`src/rtl/adder_share_pkg.sv`:
```
// Shared types and defaults for the time-multiplexed adder controller.
// The optional per-requester grant statistics are enabled by ADDER_SHARE_STATS_EN.
package adder_share_pkg;

  typedef enum logic [1:0] {
    IDLE = 2'd0,
    CALC = 2'd1,
    RESP = 2'd2
  } state_t;

  localparam int N_REQ_DEF = 4;
  localparam int W_DEF     = 5;
  localparam int STAT_W    = 8;

endpackage

```
`src/rtl/adder_share_ctrl_rr_arbiter.sv`:
```
// Combinational round-robin arbiter: picks the first asserted request at or
// after the pointer (wrapping), returning a one-hot grant and its index.
module rr_arbiter
  import adder_share_pkg::*;
#(
  parameter int N_REQ = N_REQ_DEF
) (
  input  logic [N_REQ-1:0]         req,
  input  logic [$clog2(N_REQ)-1:0] ptr,
  output logic [N_REQ-1:0]         gnt,
  output logic [$clog2(N_REQ)-1:0] idx,
  output logic                     any
);

  localparam int IW = $clog2(N_REQ);

  logic [IW:0]   pos;
  logic [IW-1:0] cand;

  always_comb begin
    gnt  = '0;
    idx  = '0;
    any  = 1'b0;
    pos  = '0;
    cand = '0;
    for (int k = 0; k < N_REQ; k++) begin
      pos = {1'b0, ptr} + (IW+1)'(k);
      if (pos >= (IW+1)'(N_REQ)) pos = pos - (IW+1)'(N_REQ);
      cand = pos[IW-1:0];
      if (!any && req[cand]) begin
        gnt[cand] = 1'b1;
        idx       = cand;
        any       = 1'b1;
      end
    end
  end

endmodule

```
`src/rtl/adder_share_ctrl.sv`:
```
// Shares one external combinational adder between N_REQ valid/ready requesters.
// Define ADDER_SHARE_STATS_EN to add per-requester wrapping grant counters (grant_cnt).
module adder_share_ctrl
  import adder_share_pkg::*;
#(
  parameter int N_REQ = N_REQ_DEF,
  parameter int W     = W_DEF
) (
  input  logic                     clk,
  input  logic                     rst,
  input  logic [N_REQ-1:0]         req_valid,
  output logic [N_REQ-1:0]         req_ready,
  input  logic [N_REQ*W-1:0]       req_a,
  input  logic [N_REQ*W-1:0]       req_b,
  output logic [W-1:0]             add_a,
  output logic [W-1:0]             add_b,
  input  logic [W:0]               add_q,
  output logic                     rsp_valid,
  input  logic                     rsp_ready,
  output logic [$clog2(N_REQ)-1:0] rsp_id,
  output logic [W:0]               rsp_q
`ifdef ADDER_SHARE_STATS_EN
  ,
  output logic [N_REQ*STAT_W-1:0]  grant_cnt
`endif
);

  localparam int IW = $clog2(N_REQ);

  state_t        state, state_d;
  logic [IW-1:0] ptr;
  logic [N_REQ-1:0] gnt;
  logic [IW-1:0] g_idx;
  logic          g_any;
  logic          accept;
  logic [W-1:0]  a_arr [N_REQ];
  logic [W-1:0]  b_arr [N_REQ];

  for (genvar i = 0; i < N_REQ; i++) begin : g_unpack
    assign a_arr[i] = req_a[i*W +: W];
    assign b_arr[i] = req_b[i*W +: W];
  end

  rr_arbiter #(.N_REQ(N_REQ)) u_arb (
    .req (req_valid),
    .ptr (ptr),
    .gnt (gnt),
    .idx (g_idx),
    .any (g_any)
  );

  // Grant is offered only while IDLE, so req_ready is at most one-hot.
  always_comb begin
    state_d   = state;
    req_ready = '0;
    accept    = 1'b0;
    case (state)
      IDLE: begin
        if (g_any) begin
          req_ready = gnt;
          accept    = 1'b1;
          state_d   = CALC;
        end
      end
      CALC:    state_d = RESP;
      RESP:    if (rsp_ready) state_d = IDLE;
      default: state_d = IDLE;
    endcase
  end

  always_ff @(posedge clk) begin
    if (rst) begin
      state     <= IDLE;
      ptr       <= '0;
      add_a     <= '0;
      add_b     <= '0;
      rsp_id    <= '0;
      rsp_q     <= '0;
      rsp_valid <= 1'b0;
    end else begin
      state <= state_d;
      if (accept) begin
        add_a  <= a_arr[g_idx];
        add_b  <= b_arr[g_idx];
        rsp_id <= g_idx;
        ptr    <= (g_idx == IW'(N_REQ-1)) ? '0 : g_idx + 1'b1;
      end
      // Operands have been stable for a full cycle here; capture the sum.
      if (state == CALC) begin
        rsp_q     <= add_q;
        rsp_valid <= 1'b1;
      end
      if (state == RESP && rsp_ready) rsp_valid <= 1'b0;
    end
  end

`ifdef ADDER_SHARE_STATS_EN
  logic [STAT_W-1:0] cnt [N_REQ];

  always_ff @(posedge clk) begin
    if (rst) begin
      for (int i = 0; i < N_REQ; i++) cnt[i] <= '0;
    end else if (accept) begin
      cnt[g_idx] <= cnt[g_idx] + 1'b1;
    end
  end

  for (genvar i = 0; i < N_REQ; i++) begin : g_cnt_out
    assign grant_cnt[i*STAT_W +: STAT_W] = cnt[i];
  end
`endif

endmodule
```
`config.mk`:
```
export PLATFORM = ihp-sg13g2
export DESIGN_NAME = adder_share_ctrl
export DESIGN_NICKNAME = d
export VERILOG_FILES = /design/src/rtl/adder_share_pkg.sv /design/src/rtl/adder_share_ctrl_rr_arbiter.sv /design/src/rtl/adder_share_ctrl.sv
export SDC_FILE = /design/constraint.sdc
export NUM_CORES = 1
export LEC_CHECK = 0
export BUFFER_PORTS_ARGS = -buffer_cell sg13g2_buf_2
export CORE_UTILIZATION = 45
export CTS_CLUSTER_SIZE = 6
export DETAILED_ROUTE_END_ITERATION = 10
export GPL_TIMING_DRIVEN = 0
export PLACE_DENSITY_LB_ADDON = 0.15
export SLEW_MARGIN = 20
export SYNTH_ARGS = -nofsm -noshare
export SYNTH_HDL_FRONTEND = slang
export SYNTH_SLANG_ARGS = --single-unit
```
`constraint.sdc`:
```
create_clock -name clk -period 1.6 [get_ports clk]
set_input_delay 0.32 -clock clk [delete_from_list [all_inputs] [get_ports clk]]
set_output_delay 0.32 -clock clk [all_outputs]
set_load 0.05 [all_outputs]
```
==> results of run 1 <==
## per-stage QoR
stage | TNS (ps) | hold WS, ps | area (sq um)
3_5_place_dp | -1320 | 288 | 3470
5_1_grt | -3.92 | 280 | 3630
6_report | 0 | 279 | 3630
3_3_place_gp | 0 | 283 | 3420
4_1_cts | -7.84 | 271 | 3590
2_1_floorplan | 0 | 295 | 2740
## timing repair
| item | CTS | global route |
|---|---|---|
| pin swaps | 0 | 1 |
| setup buffers | 1 | 4 |
| endpoints found under the setup margin | 1 | 9 |
| gates resized for setup | 9 | 4 |
| endpoints found under the hold margin | 0 | 0 |
## routing by layer
layer,GRT usage (%),part of all wire (%)
Metal5,0,0
Metal4,0,0.96
Metal3,10.7,43
Metal2,18.1,56
## registers in the layout (all words and copies together) (netlist names)
name and cells:
state 2, add_a 5, rsp_q 6, rsp_valid 1, rsp_id 2, add_b 5, ptr 2
## placed cells by master (no fill, tap or decap), drive strengths merged
cell,count
a221oi,3
nor2,10
nand3b,1
a21oi,12
a21o,1
nor4,1
dfrbpq,23
nand2b,2
nand2,30
nand3,1
and2,1
and3,3
o21ai,12
tiehi,23
nor2b,6
inv,5
a22oi,12
mux2,21
nor3,1
buf,98
## final timing paths
| kind | from | end | slack [ps] | cells past startpoint |
|---|---|---|---|---|
| worst max register to register | ptr[1]$_SDFFE_PP0P_ | add_b[2]$_SDFFE_PP0P_ | 100 | 9 |
| worst min-delay path | rst | ptr[0]$_SDFFE_PP0P_ | 280 | 2 |
| worst min register to register | add_b[0]$_SDFFE_PP0P_ | add_b[0]$_SDFFE_PP0P_ | 300 | 2 |
| worst max-delay path | req_valid[0] | req_ready[3] | 40 | 9 |
## power by group through the flow
stage	registers (mW)	clock network [mW]	logic, mW
CTS	0.899	0.247	0.520
detailed placement	0.908	0	0.505
global route	0.906	0.270	0.565
floorplan	1.00	0	0.255
global placement	0.906	0	0.492
finish	0.901	0.242	0.525
## cell type report
class	instances	area, sq um
Multi-Input combinational cell	117	1260
Sequential cell	23	1130
Clock buffer	5	72.6
Buffer	6	138
Clock inverter	1	5.44
Tie cell	23	167
Fill cell	298	1780
Inverter	4	21.8
Timing Repair Buffer	87	833
## worst reg2reg max path: stages (launching register included)
cell	delay (ps)
dfrbpq_2	220
mux2_1	170
a221oi_1	150
buf_4	130
buf_2	120
buf_16	90
buf_2	140
mux2_2	200
a22oi_1	100
o21ai_1	60
## cell families after synthesis
group / after synthesis
AO/OA/AOI/OAI: 40
buffers and inverters: 11
AND/OR/NAND/NOR: 56
multiplexers: 21
other: 1
flip-flops: 23
==> impl_metrics.py, run 1 <==
metrics = {
    "sta": {
        "final_hold_viol_count": 0,
        "max_freq_mhz": 641,
        "max_slew_margin_pct": 88.2,
        "worst_pin_slew_ps": 296,
        "post-route-min-period_ps": 1560,
        "slew_violations": 0,
        "worst_slack_ps": 39.1,
        "final.period_utilization_pct": 97.6,
        "pins_over_their_fanout_limit": 0,
        "setup-violations-final": 0,
        "post_route_skew_ps": 8.03,
    },
    "yosys": {
        "synth_compound_area_share_pct": 15.7,
        "ys_seq_area_share_pct": 43.7,
        "synth.largest_area_cell": "dfrbpq_1",
        "yosys.area_share.xor_xnor_pct": 0,
        "share_of_the_synthesized_area_in_the_top_cell_type_pct": 43.7,
        "postSynthAreaPerCell_sq_um": 17.0,
        "netlist-cell-type-count": 25,
        "synthesis.instances": 152,
        "post_synth_most_frequent_cells": "30 x nand2_1, 23 x dfrbpq_1, 12 x a21oi_1, 12 x a22oi_1, 12 x o21ai_1",
        "synth_comb_area_leader": "simple AND/OR/NAND/NOR gates",
        "synthesis.yosys.warnings": 1,
        "yosysMostFrequentCell": "nand2_1",
        "synth_area_sq_um": 2580,
        "ff_latch_count_synth": 23,
        "synth.area.mux_share_pct": 15.5,
        "synthSimpleGateAreaFrac_pct": 17.7,
        "yosys-top-cells-area": "dfrbpq_1 44%, nand2_1 8.5%, mux2_2 7.7%",
        "synthFlopType": "dfrbpq_1",
    },
    "power_and_ir_drop": {
        "p_leak_nw": 131,
        "switching_share_pct": 26.3,
        "peak_supply_drop_v": 0.00429,
        "p_int_mw": 1.23,
        "power_frac_seq_pct": 54.0,
        "power.net_switching_uw": 438,
        "power.combinational.fraction_pct": 31.5,
        "power.clock.fraction_pct": 14.5,
        "sum_of_internal_switching_and_leakage_power_mw": 1.67,
        "cellPowerDensity_nw_per_um2": 459,
    },
    "final_layout": {
        "drive_gt1_share_pct": 38.7,
        "fin_cells": 266,
        "antenna_cells_inserted": 0,
        "final_core_util_pct": 67.1,
        "layout-area-overhead-vs-synth_pct": 40.9,
        "design.final.nets": 320,
    },
    "setup_path": {
        "timing.critical_path.slowest_cell_delay_ps": 150,
        "worst_ep_arrival_time_ps": 1240,
        "worst-setup-path-type": "primary input to primary output",
        "critPathMaxFanout": 8,
        "path_buf_inv": 6,
        "crit_path_end_kind": "primary output",
        "worst_path_max_delay_cell": "a221oi_1",
        "ordered_cell_list_for_the_critical_path": "buf_2 > buf_4 > mux2_1 > a221oi_1 > buf_4 > buf_8 > buf_16 > and3_1 > buf_8",
        "worst_path_dominant_cell_family": "buffers and inverters",
        "crit_path_start_kind": "primary input",
        "worst_ep_required_time_ps": 1280,
    },
    "flow_run": {
        "cap_violations": 0,
    },
    "detailed_routing": {
        "routedWlPerCell_microns": 23.1,
        "wl_metal3_mm": 2.65,
        "count_of_unresolved_drc_violations_after_routing": 0,
        "drt-pass1-iter-count": 4,
        "drt_first_iter_violations": 76,
        "postRouteAntennaNets": 0,
        "wl_metal4_microns": 59,
        "routedLengthmetal2_mm": 3.43,
        "postRouteWirelength_mm": 6.14,
        "vias": 1362,
        "viasPerCell": 5.12,
    },
    "place": {
        "gpl.final_weighted_congestion": 0.570,
        "dp_hpwl_mm": 5.10,
        "placed_instances": 256,
        "io_buffer_count": 75,
        "detailedPlace.worstSlack_ps": -275,
    },
    "floorplanning": {
        "die_w_microns": 111,
        "die_area_sq_um": 12200,
        "die_height_microns": 111,
        "rows": 19,
        "nWellTaps": 0,
        "core_area_sq_um": 5410,
        "initial_core_util_pct": 47.6,
        "pin_count": 76,
    },
    "clocking": {
        "cts_made_buffers": 5,
        "cts_tree": "done",
        "clock_latency_ps": 190,
        "cts.htree.levels": 2,
        "clk_path_buf_depth": 2,
        "cts.root.buffer_cell": "buf_4",
        "clkTransAtPathRegs_ps": 50,
        "clock_sinks": 23,
        "cts_hold_buffers": 0,
    },
    "global_route": {
        "grt_first_pass_wirelength_mm": 9.40,
        "grt_antenna_before_repair": 0,
        "grt_pass1_vias": 1451,
        "globalRoute.totalOverflow": 0,
        "grt_max_degree": 9,
        "grtUsageTotal_pct": 6.96,
    },
    "hold_path": {
        "min-delay-path-class": "primary input to flop",
    },
    "status": {
        "status": "finished, final reports clean",
    },
}
Note: power is estimated with default switching activity, not from simulation.
==> run 2: changes to the inputs <==
--- a/config.mk
+++ b/config.mk
@@ -10,6 +10,7 @@
 export CTS_CLUSTER_SIZE = 6
 export DETAILED_ROUTE_END_ITERATION = 10
 export GPL_TIMING_DRIVEN = 0
+export HOLD_SLACK_MARGIN = 0.03
 export PLACE_DENSITY_LB_ADDON = 0.15
 export SLEW_MARGIN = 20
 export SYNTH_ARGS = -nofsm -noshare
==> constraint.sdc (replaced) <==
create_clock -name clk -period 1.5 [get_ports clk]
set_input_delay 0.3 -clock clk [delete_from_list [all_inputs] [get_ports clk]]
set_output_delay 0.3 -clock clk [all_outputs]
set_load 0.05 [all_outputs]
==> run 2 against run 1 <==
Compared with the run above: non-clock buffer count up 2; power is 6.3% higher; sequential cell count unchanged; combinational power is 5.7% higher; cell count increased by 0.75%; register-to-register slack about the same; clock power is 6% higher; via count grew 1.9%; cell area shrank 0.25%; sequential share of layout area increased by 0.078 points; core utilization shrank 0.17 points; critical path type unchanged.
==> impl_metrics.py, run 2 (synthesis results as in run 1) <==
metrics = {
    "sta": {
        "slew_violations": 0,
        "final.period_utilization_pct": 96.1,
        "max_slew_margin_pct": 88.6,
        "setup-violations-final": 0,
        "max_freq_mhz": 694,
        "post_route_skew_ps": 5.71,
        "final_hold_viol_count": 0,
        "unrepaired_setup_endpoints_after_global_routing": "no",
        "worst_slack_ps": 58.5,
        "worst_pin_slew_ps": 286,
        "post-route-min-period_ps": 1440,
        "pins_over_their_fanout_limit": 0,
    },
    "detailed_routing": {
        "vias": 1388,
        "drt-pass1-iter-count": 4,
        "count_of_unresolved_drc_violations_after_routing": 0,
        "drt_first_iter_violations": 66,
        "postRouteWirelength_mm": 6.26,
        "postRouteAntennaNets": 0,
        "viasPerCell": 5.18,
        "routedWlPerCell_microns": 23.4,
    },
    "final_layout": {
        "regMostFlops": "rsp_q",
        "antenna_cells_inserted": 0,
        "largest_register_ffs": 6,
        "most_common_cell_after_layout_fill_and_taps_aside": "buf_2",
        "reg.largest.list": "rsp_q: 6 flops, add_a: 5 flops, add_b: 5 flops",
        "design.final.nets": 322,
        "final_cell_mix": "76 x buf_2, 30 x nand2_1, 23 x tiehi",
        "drive_gt1_share_pct": 38.8,
        "layout-area-overhead-vs-synth_pct": 40.6,
    },
    "floorplanning": {
        "die_area_sq_um": 12200,
        "core_area_sq_um": 5410,
        "nWellTaps": 0,
        "die_w_microns": 111,
        "rows": 19,
        "initial_core_util_pct": 47.6,
        "die_height_microns": 111,
        "pin_count": 76,
    },
    "global_route": {
        "globalRoute.totalOverflow": 0,
        "grt_max_degree": 9,
        "grt_first_pass_wirelength_mm": 9.55,
        "grt_pass1_vias": 1467,
        "grt_antenna_before_repair": 0,
        "grtUsageTotal_pct": 7.08,
    },
    "setup_path": {
        "worst_path_max_delay_cell": "a221oi_1",
        "ordered_cell_list_for_the_critical_path": "buf_2 > buf_4 > mux2_1 > a221oi_1 > buf_4 > buf_8 > and3_1 > buf_8",
        "crit_path_start_kind": "primary input",
        "timing.critical_path.slowest_cell_delay_ps": 140,
        "worst_ep_required_time_ps": 1200,
        "worst-setup-path-type": "primary input to primary output",
        "worst_ep_arrival_time_ps": 1140,
        "critPathMaxFanout": 8,
        "crit_path_end_kind": "primary output",
        "timing.reg2reg.setup_slack_ps": 90,
    },
    "clocking": {
        "cts.htree.levels": 2,
        "cts_tree": "done",
        "cts_hold_buffers": 0,
        "clock_sinks": 23,
        "clock_latency_ps": 190,
        "clkTransAtPathRegs_ps": 50,
        "cts.root.buffer_cell": "buf_4",
        "clk_path_buf_depth": 2,
        "cts_made_buffers": 5,
    },
    "place": {
        "detailedPlace.worstSlack_ps": -335,
        "io_buffer_count": 75,
        "gpl.final_weighted_congestion": 0.570,
        "dp_hpwl_mm": 5.10,
    },
    "power_and_ir_drop": {
        "power.net_switching_uw": 469,
        "power.clock.fraction_pct": 14.5,
        "power_frac_seq_pct": 54.2,
        "peak_supply_drop_v": 0.00264,
        "power.combinational.fraction_pct": 31.3,
        "p_int_mw": 1.30,
        "switching_share_pct": 26.4,
        "cellPowerDensity_nw_per_um2": 490,
        "p_leak_nw": 131,
        "sum_of_internal_switching_and_leakage_power_mw": 1.77,
    },
    "status": {
        "status": "finished, final reports clean",
    },
    "hold_path": {
        "min-delay-path-class": "primary input to flop",
    },
    "flow_run": {
        "cap_violations": 0,
    },
}
run 2: changes by cell type in the layout (fill, tap and decap cells not counted):
cell and change:
buf_1 +2, buf_4 +2, buf_16 -1, buf_2 -1
inv_1 -1, inv_2 +1
run 2: final timing paths:
kind                         startpoint  cells after the start                     to
hold / removal                      rst                      2    ptr[0]$_SDFFE_PP0P_
setup / recovery           req_valid[0]                      8           req_ready[3]
setup reg to reg    ptr[1]$_SDFFE_PP0P_                      9  add_b[2]$_SDFFE_PP0P_
hold reg to reg   add_b[0]$_SDFFE_PP0P_                      2  add_b[0]$_SDFFE_PP0P_
run 2: cell type report:
type                            count  area [sq um]
Fill cell                         301          1790
Clock inverter                      1          5.44
Timing Repair Buffer               89           822
Inverter                            4          23.6
Tie cell                           23           167
Sequential cell                    23          1130
Buffer                              6           138
Multi-Input combinational cell    117          1260
Clock buffer                        5          72.6
run 2: what timing repair did:
action,4_1_cts,5_1_grt
gates resized for setup,11,6
setup buffers,8,0
endpoints found under the setup margin,8,10
pin swaps,1,2
run 2: layer usage:
layer / routed length (microns) / track usage (%) / vias up
Metal2: 3530 / 18.4 / 611
Metal1: - / - / 765
Metal4: 22 / 0 / 0
Metal3: 2710 / 10.9 / 12
Metal5: 0 / 0 / -
run 2: through the flow:
stage / std cells / area, sq um / setup TNS [ps] / hold WS (ps) / utilization [%]
6_report: 268 / 3620 / 0 / 265 / 66.9
5_1_grt: 268 / 3620 / 0 / 265 / 66.9
3_3_place_gp: 249 / 3420 / -12.4 / 283 / 63.1
3_5_place_dp: 256 / 3470 / -2140 / 288 / 64.1
4_1_cts: 269 / 3650 / -13.1 / 251 / 67.3
2_1_floorplan: 174 / 2740 / 0 / 295 / -
run 2: critical path, delay by kind of cell:
kind                   cells  cell delay, ps
multiplexers               1             120
buffers and inverters      5             460
AO/OA/AOI/OAI              1             140
AND/OR/NAND/NOR            1             130
run 2: power by group through the flow:
stage          Combinational [mW]  Clock (mW)  Sequential (mW)
4_1_cts                     0.566       0.263            0.960
3_3_place_gp                0.525           0            0.966
6_report                    0.555       0.256            0.961
5_1_grt                     0.597       0.285            0.966
3_5_place_dp                0.538           0            0.969
2_1_floorplan               0.272           0             1.07
